**config.mk**
```make
export PLATFORM = asap7
export DESIGN_NAME = vga_fill_engine
export DESIGN_NICKNAME = d
export VERILOG_FILES = /design/src/rtl/vga_fill_engine.sv
export SDC_FILE = /design/constraint.sdc
export NUM_CORES = 1
export LEC_CHECK = 0
export CORE_MARGIN = 1
export CORE_UTILIZATION = 45
export CORNER = TC
export CTS_CLUSTER_DIAMETER = 5
export DETAILED_ROUTE_END_ITERATION = 10
export DONT_BUFFER_PORTS = 1
export RECOVER_POWER = 100
export SYNTH_ARGS = -nofsm -noshare
export SYNTH_HDL_FRONTEND = slang
export SYNTH_SLANG_ARGS = --single-unit
```
**constraint.sdc**
```tcl
# times in ps, capacitances in fF
create_clock -name clk -period 1785 [get_ports clk]
set_clock_uncertainty 20 [all_clocks]
set_input_delay 89.25 -clock clk [delete_from_list [all_inputs] [get_ports clk]]
set_output_delay 89.25 -clock clk [all_outputs]
set_load 1 [all_outputs]
```
**src/rtl/vga_fill_engine.sv**
```systemverilog
// vga_fill_engine
//   Bus-master rectangle fill. Latches a command in IDLE, clips the
//   rectangle to the visible area in CALC, then issues one single-cycle VRAM
//   write per pixel in raster order through the controller's VRAM window.
//   The local bus is shared with the CPU through bus_req/bus_gnt.
//
// Ports
//   clk, rst_n            clock, async active-low reset
//   start, abort          command strobe (IDLE only), cancel (CALC/WRITE)
//   x0, y0, width, height rectangle origin and size in pixels
//   color                 12-bit {R,G,B} fill colour
//   busy, done, err       status: busy while running, done pulse, sticky err
//   bus_req, bus_gnt      local bus arbitration
//   m_sel, m_addr, m_we, m_wdata  master side of the controller's slave port
module vga_fill_engine #(
  parameter int              XLEN      = 32,
  parameter int              H_ACTIVE  = 640,
  parameter int              V_ACTIVE  = 480,
  parameter logic [XLEN-1:0] VRAM_BASE = 32'h0010_0000
) (
  input  logic            clk,
  input  logic            rst_n,
  input  logic            start,
  input  logic            abort,
  input  logic [9:0]      x0,
  input  logic [8:0]      y0,
  input  logic [9:0]      width,
  input  logic [8:0]      height,
  input  logic [11:0]     color,
  output logic            busy,
  output logic            done,
  output logic            err,
  output logic            bus_req,
  input  logic            bus_gnt,
  output logic            m_sel,
  output logic [XLEN-1:0] m_addr,
  output logic [2:0]      m_we,
  output logic [XLEN-1:0] m_wdata
);

  typedef enum logic [1:0] {S_IDLE, S_CALC, S_WRITE, S_FIN} state_t;

  typedef struct packed {
    logic [9:0]  x0;
    logic [8:0]  y0;
    logic [9:0]  width;
    logic [8:0]  height;
    logic [11:0] color;
  } fill_cmd_t;

  state_t    state;
  fill_cmd_t cmd;

  // Walk state: row_base is the pixel index of the current row's first
  // column; xoff/yoff count within the clipped rectangle.
  logic [18:0] row_base;
  logic [9:0]  xoff;
  logic [8:0]  yoff;
  logic [10:0] ncols;
  logic [10:0] nrows;

  // CALC-stage combinational clipping (11-bit sums cannot wrap)
  logic [10:0] x_sum, y_sum, xe, ye;
  logic        off_screen, empty;
  logic [18:0] base_calc;

  always_comb begin
    x_sum      = {1'b0, cmd.x0} + {1'b0, cmd.width};
    y_sum      = {2'b0, cmd.y0} + {2'b0, cmd.height};
    xe         = (x_sum > 11'(H_ACTIVE)) ? 11'(H_ACTIVE) : x_sum;
    ye         = (y_sum > 11'(V_ACTIVE)) ? 11'(V_ACTIVE) : y_sum;
    off_screen = ({1'b0, cmd.x0} >= 11'(H_ACTIVE)) || ({2'b0, cmd.y0} >= 11'(V_ACTIVE));
    empty      = (cmd.width == '0) || (cmd.height == '0);
    // Constant multiply, only evaluated once per command
    base_calc  = 19'(cmd.y0) * 19'(H_ACTIVE) + 19'(cmd.x0);
  end

  logic        last_col, last_row, in_write;
  logic [18:0] pix_idx;

  assign last_col = ({1'b0, xoff} == ncols - 11'd1);
  assign last_row = ({2'b0, yoff} == nrows - 11'd1);
  assign pix_idx  = row_base + 19'(xoff);
  assign in_write = (state == S_WRITE);

  // Bus side follows the grant combinationally; abort suppresses the write
  // in the same cycle so nothing lands after a cancel.
  assign m_sel   = in_write & bus_gnt & ~abort;
  assign m_we    = m_sel ? 3'b100 : 3'b000;
  assign m_addr  = in_write ? (VRAM_BASE | XLEN'(pix_idx)) : '0;
  assign m_wdata = in_write ? XLEN'(cmd.color) : '0;

  always_ff @(posedge clk or negedge rst_n) begin
    if (!rst_n) begin
      state    <= S_IDLE;
      cmd      <= '0;
      row_base <= '0;
      xoff     <= '0;
      yoff     <= '0;
      ncols    <= '0;
      nrows    <= '0;
      busy     <= 1'b0;
      done     <= 1'b0;
      err      <= 1'b0;
      bus_req  <= 1'b0;
    end else begin
      case (state)
        S_IDLE: begin
          done <= 1'b0;
          if (start) begin
            cmd   <= '{x0: x0, y0: y0, width: width, height: height, color: color};
            busy  <= 1'b1;
            state <= S_CALC;
          end
        end

        S_CALC: begin
          row_base <= base_calc;
          xoff     <= '0;
          yoff     <= '0;
          ncols    <= xe - {1'b0, cmd.x0};
          nrows    <= ye - {2'b0, cmd.y0};
          if (abort || off_screen) begin
            busy  <= 1'b0;
            done  <= 1'b1;
            err   <= 1'b1;
            state <= S_FIN;
          end else if (empty) begin
            busy  <= 1'b0;
            done  <= 1'b1;
            err   <= 1'b0;
            state <= S_FIN;
          end else begin
            bus_req <= 1'b1;
            state   <= S_WRITE;
          end
        end

        S_WRITE: begin
          if (abort) begin
            bus_req <= 1'b0;
            busy    <= 1'b0;
            done    <= 1'b1;
            err     <= 1'b1;
            state   <= S_FIN;
          end else if (bus_gnt) begin
            // Position only moves on an accepted write; a dropped grant
            // simply re-presents the same pixel.
            if (last_col) begin
              xoff     <= '0;
              yoff     <= yoff + 9'd1;
              row_base <= row_base + 19'(H_ACTIVE);
              if (last_row) begin
                bus_req <= 1'b0;
                busy    <= 1'b0;
                done    <= 1'b1;
                err     <= 1'b0;
                state   <= S_FIN;
              end
            end else begin
              xoff <= xoff + 10'd1;
            end
          end
        end

        S_FIN: begin
          done  <= 1'b0;
          state <= S_IDLE;
        end

        default: state <= S_IDLE;
      endcase
    end
  end

endmodule

```
==> out/results.tsv, run 1 <==
stage	metric	value	unit
finish	areaGrowthSynthToFinish	9.27	%
clocking	clock_latency	88	ps
timing	relSlewSlack	-1.01	
outcome	run_status	complete, but fails checks	
global_route	grt_overflow	0	
timing	hold_viol_final	0	
hold_path	classification_of_the_worst_slack_hold_path	primary input to flop	
yosys	yosys.cell_types.count	44	
drt	drtIter0Drc	270	
place	dp.final_hpwl	2000	um
drt	antenna_violating_nets_post_route	0	
global_route	grt_first_pass_wirelength	4250	um
clocking	clk_tree_root_cell	BUFx4_ASAP7_75t_R	
flow_run	cap_violations	1	
yosys	ffs_w_async_s_r_synth	1.00	
worst_setup_path	critPathLaunchType	flop	
timing	report.final.slew_viol_count	196	
global_route	first_global_vias	8374	
worst_setup_path	cp.arrival	753	ps
drt	detail_route.vias_per_cell	7.15	
worst_setup_path	worstReg2RegEnd	ncols[6]	
clocking	cts_buffers	17	
finish	num_antenna_cells	0	
yosys	syn_inst	1055	
worst_setup_path	critPathRequiredTime	1676	ps
drt	route.detailed.drc	0	
clocking	clk_transition_reported_paths	14	ps
finish	fin_nets	1259	
drt	routed_length_on_m4	261	um
worst_setup_path	critical_path.endpoint_type	output port	
drt	wire_per_inst	2.04	um
clocking	tritoncts_clock_tree	built	
timing	timing_worst_slew_pin_value	643	ps
outcome	failed_checks	capacitance limit, slew limit	
timing	final.min_clock_period	862	ps
clocking	clock_path_buffers	2	
yosys	avgSynthCellArea	0.131	um2
floorplan	ios	127	
yosys	synth.cell_area	138	um2
global_route	largest_net_degree_at_the_start_of_global_routing	116	
drt	num_vias	9484	
worst_setup_path	path_max_fanout	6	
yosys	synth-seq-cells	115	
drt	routed_wirelength	2710	um
worst_setup_path	timing.critical_path.to	m_addr[18]	
floorplan	die-area	381	um2
drt	detail_route.first_pass.iterations	4	
yosys	synth.yosys.warnings	1	
finish	mostFrequentLayoutCell	AO21x1_ASAP7_75t_R	
drt	m2Wirelength	1200	um
finish	post_route_cells_drive_above_1_share	0.319	
worst_setup_path	crit_path_top_delay_cell	DFFASRHQNx1_ASAP7_75t_R	
finish	layout.cells.most_common_list	123 x AO21x1_ASAP7_75t_R, 115 x DFFASRHQNx1_ASAP7_75t_R, 115 x TIEHIx1_ASAP7_75t_R	
worst_setup_path	worst_path_most_repeated_cell	FAx1_ASAP7_75t_R	
floorplan	die_height	19.5	um
worst_setup_path	r2r_start	cmd[21]	
clocking	post-cts-setup-buffer-count	0	
worst_setup_path	worst-r2r-setup-slack	955	ps
timing	setup_violations	0	
worst_setup_path	critical_path.max_stage_delay	82	ps
worst_setup_path	setup.worst_path.start	xoff[0]	
worst_setup_path	crit_type	flop to output port	
yosys	synth-main-ff-cell	DFFASRHQNx1_ASAP7_75t_R	
timing	rsz0062_at_grt	false	
global_route	groute.usage.overall	0.0853	
floorplan	dieWidth	19.5	um
clocking	numClockSinks	115	
worst_setup_path	r2r_cells	21	
place	port_buffers	0	
place	dp_slack	964	ps
drt	m3RoutedLength	1210	um
clocking	cts.htree.levels	4	
place	gp_routability_congestion	0.556	
worst_setup_path	cp_cell_sequence	OR2x2 > FAx1 > INVx1 > FAx1 > FAx1 > INVx1 > FAx1 > MAJx2 > MAJx2 > MAJx2 > MAJx2 > FAx1 > NAND2x1 > OR3x1 > OR2x2 > OR3x1 > OR3x1 > XNOR2x2 > AND2x2	
floorplan	core.rowCount	64	
timing	setup_ws	923	ps
timing	final_setup_tns	0	ps
timing	post-route-period-util	0.483	
yosys	seq_area_frac_synth	0.316	
floorplan	design.core.area	301	um2
floorplan	start_util	0.458	
timing	timing.fmax	1.16	GHz
clocking	holdBufCountCts	30	
-- sequential cells by signal, summed over array words and instances (netlist names) --
| register | flops |
|---|---|
| err | 1 |
| done | 1 |
| nrows | 10 |
| xoff | 10 |
| bus_req | 1 |
| row_base | 19 |
| cmd | 50 |
| state | 2 |
| ncols | 11 |
| busy | 1 |
| yoff | 9 |
-- metrics by stage --
stage | instances | area (um2) | util | hold WS [ps]
2_1_floorplan | 1202 | 144 | - | 34.8
3_3_place_gp | 1239 | 142 | 0.470 | 36.7
3_5_place_dp | 1239 | 142 | 0.470 | 36.7
4_1_cts | 1301 | 149 | 0.495 | 2.25
5_1_grt | 1327 | 151 | 0.501 | 0.00790
6_report | 1327 | 151 | 0.501 | 3.37
-- layout make-up --
class,instances,area (um2)
Clock buffer,27,4.83
Tie cell,149,6.52
Clock inverter,5,0.437
Tap cell,128,3.73
Multi-Input combinational cell,771,84.2
Inverter,72,3.15
Timing Repair Buffer,60,4.37
Sequential cell,115,43.6
Fill cell,1647,151
-- Yosys cell counts (all sizes together), types with 5 or more instances --
master	instances	share of area
OR4	10	0.0074
INV	72	0.023
OA211	13	0.011
AND4	14	0.010
OR2	30	0.019
AOI21	16	0.014
NAND2	55	0.035
AO221	5	0.0053
AOI22	7	0.0074
AND3	61	0.039
DFFASRHQN	115	0.32
MAJ	22	0.021
OAI21	22	0.019
XOR2	38	0.044
OA21	45	0.033
NOR2	75	0.048
FA	18	0.027
OA22	6	0.0063
OR3	38	0.024
AO22	7	0.0067
AO21	123	0.078
AO32	6	0.0051
OR5	6	0.0051
XNOR2	61	0.071
BUF	95	0.051
AOI211	6	0.0076
AND2	68	0.043
-- worst min path at each step --
stage | end | from | cells past startpoint
floorplan | err | err | 1
global placement | row_base[18] | row_base[18] | 1
detailed placement | row_base[18] | row_base[18] | 1
CTS | cmd[13] | height[1] | 2
global route | cmd[37] | y0[6] | 2
finish | cmd[25] | width[4] | 2
-- metal layers --
layer  GRT usage  vias up
M4        0.0336       54
M5        0.0134        2
M6             0        0
M7             0        -
M2         0.221     5322
M1             -     3632
M3         0.152      474
-- critical path, delay by kind of cell (launching register included) --
kind / cells / cell delay, ps
adder cells (fa/ha/maj): 9 / 279
AND/OR/NAND/NOR: 7 / 235
flip-flops: 1 / 82
buffers and inverters: 2 / 41
XOR/XNOR: 1 / 30
-- logic make-up after synthesis --
family          Yosys count  share of synthesized area
buf+inv                 167                     0.0734
xor+xnor                 99                      0.115
flops                   115                      0.316
other cells               2                   0.000634
compound gates          268                      0.209
simple gates            364                      0.239
fa+ha+maj                40                     0.0475
Power of run 1 is left out: the tool's default activity adds up to more than one toggle a clock period on the data nets, which glitch-free logic cannot reach.
==> run 2, diff against run 1 <==
==> constraint.sdc (replaced) <==
# times in ps, capacitances in fF
create_clock -name clk -period 690 [get_ports clk]
set_clock_uncertainty 20 [all_clocks]
set_input_delay 34.5 -clock clk [delete_from_list [all_inputs] [get_ports clk]]
set_output_delay 34.5 -clock clk [all_outputs]
set_load 1 [all_outputs]
==> run 2 against run 1 <==
Compared with the run above: the run ends with capacitance limit, slew limit, setup timing unresolved; critical path depth stayed put; sequential share of layout area shrank 3.1 points; flip-flop and latch count stayed put; global-route usage up 1.2 points.
==> out/results.tsv, run 2 (synthesis results as in run 1) <==
stage	metric	value	unit	change
outcome	run_status	complete, but fails checks		
outcome	failed_checks	capacitance limit, slew limit, setup timing		
place	dp.final_hpwl	2110	um	+5.2%
finish	post_route_cells_drive_above_1_share	0.437		+0.117
finish	areaGrowthSynthToFinish	22.5	%	
global_route	first_global_vias	9676		+16%
clocking	clk_transition_reported_paths	15	ps	about the same
timing	report.final.slew_viol_count	196		unchanged
flow_run	cap_violations	1		unchanged
timing	final.min_clock_period	741	ps	
floorplan	ios	127		unchanged
worst_setup_path	r2r_cells	21		unchanged
timing	relSlewSlack	-0.769		+0.242
floorplan	design.core.area	301	um2	unchanged
worst_setup_path	crit_type	flop to output port		
place	dp_slack	-6.58	ps	-971 ps
drt	detail_route.first_pass.iterations	4		unchanged
place	dpl.cell_count	1287		+3.9%
finish	register_with_the_most_flip_flops	cmd		
clocking	clk_tree_root_cell	BUFx4_ASAP7_75t_R		
timing	hold_viol_final	0		unchanged
worst_setup_path	cp.arrival	686	ps	-66 ps
finish	largest_register_ff_count	50		unchanged
hold_path	hold_depth	5		+3
drt	drtIter0Drc	304		+13%
timing	timing.fmax	1.35	GHz	
drt	num_vias	10600		+12%
timing	setup_ws	-50.6	ps	-974 ps
drt	route.detailed.drc	0		unchanged
floorplan	die_height	19.5	um	unchanged
floorplan	dieWidth	19.5	um	unchanged
place	gp_routability_congestion	0.554		-0.34%
clocking	cts.htree.levels	4		unchanged
drt	routed_wirelength	3070	um	+13%
floorplan	start_util	0.458		unchanged
global_route	largest_net_degree_at_the_start_of_global_routing	116		unchanged
finish	fillCellCount	1600		-2.9%
worst_setup_path	critPathRequiredTime	636	ps	-1040 ps
worst_setup_path	path_max_fanout	4		-2
clocking	cts_buffers	17		unchanged
finish	layout.cells.most_common_list	244 x BUFx2_ASAP7_75t_R, 122 x AO21x1_ASAP7_75t_R, 115 x DFFASRHQNx1_ASAP7_75t_R, 115 x TIEHIx1_ASAP7_75t_R, 73 x NOR2x1_ASAP7_75t_R		
floorplan	die-area	381	um2	unchanged
hold_path	classification_of_the_worst_slack_hold_path	primary input to flop		
finish	num_antenna_cells	0		unchanged
place	port_buffers	0		unchanged
global_route	grt_first_pass_wirelength	4840	um	+14%
timing	timing_worst_slew_pin_value	566	ps	-77.4 ps
drt	wire_per_inst	1.96	um	-3.8%
clocking	clock_path_buffers	2		unchanged
clocking	numClockSinks	115		unchanged
global_route	grt_overflow	0		unchanged
drt	antenna_violating_nets_post_route	0		unchanged
drt	detail_route.vias_per_cell	6.80		-4.8%
finish	largest_registers	cmd: 50 flops, row_base: 19 flops, ncols: 11 flops		
timing	post-route-period-util	1.07		
timing	rsz0062_at_grt	true		
global_route	groute.usage.overall	0.0971		+0.0117
timing	setup_violations	3		+3
clocking	clock_latency	84	ps	-3 ps
finish	fin_nets	1497		+19%
finish	mostFrequentLayoutCell	BUFx2_ASAP7_75t_R		
floorplan	core.rowCount	64		unchanged
worst_setup_path	critical_path.endpoint_type	output port		
clocking	tritoncts_clock_tree	built		
worst_setup_path	critPathLaunchType	flop		
finish	stdcell_count	1564		+18%
==> run 2: cell count changes in the layout (fill, tap and decap cells not counted), sizes merged <==
cell  delta
BUF    +236
INV      +1
==> run 2: metrics by stage <==
step	util	instance area (um2)	hold WS [ps]	TNS, ps
floorplan	-	145	-6.66	-77.0
global placement	0.484	146	-1.78	-0.672
detailed placement	0.484	146	-2.62	-6.58
CTS	0.559	169	0.0635	-142
global route	0.561	169	0.636	-295
finish	0.561	169	3.68	-109
==> run 2: repair_timing <==
action	CTS	global route
endpoints found under the setup margin	6	8
hold endpoints to repair	173	2
hold buffers	230	2
setup buffers	5	9
pin swaps	13	19
==> run 2: path summary, 6_finish.rpt <==
kind                           endpoint          from  slack [ps]
min in group asynchronous       xoff[4]         rst_n          97
setup reg to reg               ncols[6]       cmd[40]           2
hold / removal                  cmd[35]         y0[4]           4
max in group asynchronous       cmd[11]         rst_n         409
setup / recovery             m_addr[18]   row_base[0]         -51
hold reg to reg            row_base[18]  row_base[18]          36
==> run 2: critical path: stages (launching register included) <==
cell                     delay (ps)
DFFASRHQNx1_ASAP7_75t_R          60
OR2x2_ASAP7_75t_R                29
FAx1_ASAP7_75t_R                 21
INVx1_ASAP7_75t_R                18
FAx1_ASAP7_75t_R                 33
FAx1_ASAP7_75t_R                 33
INVx1_ASAP7_75t_R                22
FAx1_ASAP7_75t_R                 27
MAJx2_ASAP7_75t_R                35
MAJx2_ASAP7_75t_R                30
MAJx2_ASAP7_75t_R                30
MAJx2_ASAP7_75t_R                30
FAx1_ASAP7_75t_R                 33
NAND2x1_ASAP7_75t_R              18
OR3x1_ASAP7_75t_R                34
OR2x2_ASAP7_75t_R                28
OR3x1_ASAP7_75t_R                37
OR3x1_ASAP7_75t_R                37
XNOR2x2_ASAP7_75t_R              31
AND2x4_ASAP7_75t_R               18
==> run 2: layer usage <==
metal  global-route usage  wire (um)
M2                  0.236       1270
M3                  0.191       1470
M4                 0.0324        295
M5                 0.0148         36
M6                      0          0
M7                      0          0
==> run 2: area by class of cell <==
type | count | area (um2) | share of cell area
Clock inverter | 6 | 0.481 | 0.00284
Clock buffer | 25 | 4.68 | 0.0277
Timing Repair Buffer | 298 | 22.6 | 0.133
Multi-Input combinational cell | 771 | 84.4 | 0.499
Inverter | 72 | 3.18 | 0.0188
Tie cell | 149 | 6.52 | 0.0385
Sequential cell | 115 | 43.6 | 0.258
Tap cell | 128 | 3.73 | 0.0221
Power of run 2 is left out for the same reason.
==> run 3, diff against run 2 <==
--- a/config.mk
+++ b/config.mk
@@ -5,12 +5,13 @@
 export SDC_FILE = /design/constraint.sdc
 export NUM_CORES = 1
 export LEC_CHECK = 0
+export BUFFER_PORTS_ARGS = -buffer_cell BUFx4_ASAP7_75t_R
 export CORE_MARGIN = 1
 export CORE_UTILIZATION = 45
 export CORNER = TC
 export CTS_CLUSTER_DIAMETER = 5
 export DETAILED_ROUTE_END_ITERATION = 10
-export DONT_BUFFER_PORTS = 1
+export PLACE_DENSITY = 0.68
 export RECOVER_POWER = 100
 export SYNTH_ARGS = -nofsm -noshare
 export SYNTH_HDL_FRONTEND = slang
==> run 3 against run 2 <==
Compared with the run above: worst setup slack worse by 4.2 ps; first-iteration DRC count decreased by 29%; flip-flop and latch count is the same; maximum frequency is 0.57% lower; via count shrank 0.14%; largest cell class unchanged; register-to-register slack worse by 2 ps; cell area increased by 1.8%; the run ends with slew limit, setup timing unresolved; count of clock-buffer cells in the layout grew 3; global-route usage decreased by 0.27 points; utilization up 1.0 points.
==> out/results.tsv, run 3 (synthesis results as in run 1) <==
stage	metric	value	unit	change
outcome	run_status	complete, but fails checks		
outcome	failed_checks	slew limit, setup timing		
finish	num_antenna_cells	0		unchanged
floorplan	design.core.area	301	um2	unchanged
finish	mostFrequentLayoutCell	BUFx2_ASAP7_75t_R		
clocking	clk_transition_reported_paths	15	ps	about the same
finish	fin_nets	1496		-0.067%
worst_setup_path	critPathRequiredTime	636	ps	about the same
drt	wire_per_inst	1.88	um	-4.4%
finish	areaGrowthSynthToFinish	24.8	%	
finish	multiInputGateArea	84.4	um2	unchanged
finish	seqCellArea	43.6	um2	unchanged
drt	m3RoutedLength	1410	um	-4.2%
clocking	cts_buffers	17		unchanged
drt	m2Wirelength	1160	um	-8.6%
worst_setup_path	critPathLaunchType	flop		
floorplan	core.rowCount	64		unchanged
drt	drtIter0Drc	217		-29%
global_route	grt_first_pass_wirelength	4750	um	-1.8%
worst_setup_path	path_max_fanout	3		-1
hold_path	hold_depth	5		unchanged
global_route	largest_net_degree_at_the_start_of_global_routing	80		-31%
drt	routed_length_on_m4	320	um	+8.5%
timing	worst_slack_on_hold_paths	8.25	ps	+4.57 ps
worst_setup_path	cp.arrival	690	ps	+4 ps
drt	routed_wirelength	2940	um	-4.4%
place	port_buffers	92		+92
drt	detail_route.first_pass.iterations	4		unchanged
clocking	numClockSinks	115		unchanged
timing	setup_ws	-54.9	ps	-4.25 ps
timing	timing_worst_slew_pin_value	344	ps	-221 ps
finish	largest_register_ff_count	50		unchanged
clocking	clk_tree_root_cell	BUFx4_ASAP7_75t_R		
drt	num_vias	10600		-0.14%
global_route	groute.usage.overall	0.0943		-0.00273
floorplan	start_util	0.458		unchanged
timing	rsz0062_at_grt	true		
worst_setup_path	crit_type	flop to output port		
hold_path	classification_of_the_worst_slack_hold_path	primary input to flop		
clocking	tritoncts_clock_tree	built		
place	dp.final_hpwl	2130	um	+0.90%
finish	fillCellCount	1561		-2.4%
worst_setup_path	r2r_cells	21		unchanged
flow_run	cap_violations	0		-1
timing	post-route-period-util	1.08		+0.00616
global_route	first_global_vias	9781		+1.1%
drt	detail_route.vias_per_cell	6.79		-0.14%
drt	route.detailed.drc	0		unchanged
clocking	clock_path_buffers	2		unchanged
floorplan	ios	127		unchanged
timing	final.min_clock_period	745	ps	+4.25 ps
clocking	clock_latency	84	ps	about the same
timing	setup_violations	5		+2
timing	report.final.slew_viol_count	80		-59%
global_route	grt_overflow	0		unchanged
clocking	cts.htree.levels	4		unchanged
finish	layout.cells.most_common_list	153 x BUFx2_ASAP7_75t_R, 122 x AO21x1_ASAP7_75t_R, 115 x DFFASRHQNx1_ASAP7_75t_R, 115 x TIEHIx1_ASAP7_75t_R, 87 x BUFx4_ASAP7_75t_R		
floorplan	die_height	19.5	um	unchanged
finish	register_with_the_most_flip_flops	cmd		
timing	timing.fmax	1.34	GHz	-0.57%
timing	relSlewSlack	-0.0764		+0.692
floorplan	die-area	381	um2	unchanged
drt	antenna_violating_nets_post_route	0		unchanged
finish	largest_registers	cmd: 50 flops, row_base: 19 flops, ncols: 11 flops		
timing	hold_viol_final	0		unchanged
finish	post_route_cells_drive_above_1_share	0.436		-0.000696
floorplan	dieWidth	19.5	um	unchanged
worst_setup_path	critical_path.endpoint_type	output port		
place	gp_routability_congestion	0.567		+2.5%
## run 3: changes by cell type in the layout (fill, tap and decap cells not counted), sizes merged
cell / previous run / this run
BUF: 323 / 325
INV: 78 / 76
## run 3: final cells by class
cell class                      count  area share
Tie cell                          149      0.0378
Clock buffer                       28      0.0295
Tap cell                          128      0.0217
Sequential cell                   115       0.253
Clock inverter                      4     0.00203
Multi-Input combinational cell    771       0.490
Timing Repair Buffer              297       0.147
Inverter                           72      0.0184
## run 3: repair_timing
action,4_1_cts,5_1_grt
hold endpoints to repair,134,1
setup buffers,7,8
setup endpoints to repair,6,10
pin swaps,13,28
hold buffers,138,1
## run 3: per-layer routing
metal,share of wire,vias up,global-route usage
M7,0,-,0
M3,0.48,611,0.185
M5,0.015,0,0.0160
M6,0,0,0
M4,0.11,57,0.0320
M2,0.40,5851,0.228
M1,-,4105,-
## run 3: path summary, 6_finish.rpt
path,from,end,slack (ps)
max in group asynchronous,rst_n,xoff[3],514
min in group asynchronous,rst_n,cmd[19],20
setup reg to reg,cmd[31],nrows[7],-0.6
hold reg to reg,row_base[18],row_base[18],37
setup / recovery,row_base[0],m_addr[18],-55
hold / removal,y0[7],cmd[38],8
## run 3: through the flow
stage                     worst slack (ps)  instances  TNS (ps)  instance area [um2]   util
after CTS                            -74.2       1555      -196                  172  0.570
after detailed placement             -2.81       1378     -2.81                  155  0.515
after global placement                3.73       1378         0                  155  0.515
final                                -54.9       1564      -141                  172  0.572
after floorplan                      -35.9       1202     -77.0                  145      -
after global routing                 -82.3       1564      -360                  172  0.572
## run 3: worst max-delay path, stage by stage, from the launching register on
cell and delay (ps):
DFFASRHQNx1_ASAP7_75t_R 59, OR2x2_ASAP7_75t_R 30, FAx1_ASAP7_75t_R 21, INVx1_ASAP7_75t_R 18, FAx1_ASAP7_75t_R 29, FAx1_ASAP7_75t_R 31, INVx1_ASAP7_75t_R 21, FAx1_ASAP7_75t_R 27
MAJx2_ASAP7_75t_R 35, MAJx2_ASAP7_75t_R 30, MAJx2_ASAP7_75t_R 29, MAJx2_ASAP7_75t_R 30, FAx1_ASAP7_75t_R 32, NAND2x1_ASAP7_75t_R 19, OR3x1_ASAP7_75t_R 35, OR2x2_ASAP7_75t_R 26
OR3x1_ASAP7_75t_R 33, OR3x1_ASAP7_75t_R 35, XNOR2x2_ASAP7_75t_R 31, AND2x4_ASAP7_75t_R 18, BUFx6f_ASAP7_75t_R 16
Power of run 3 is left out for the same reason.
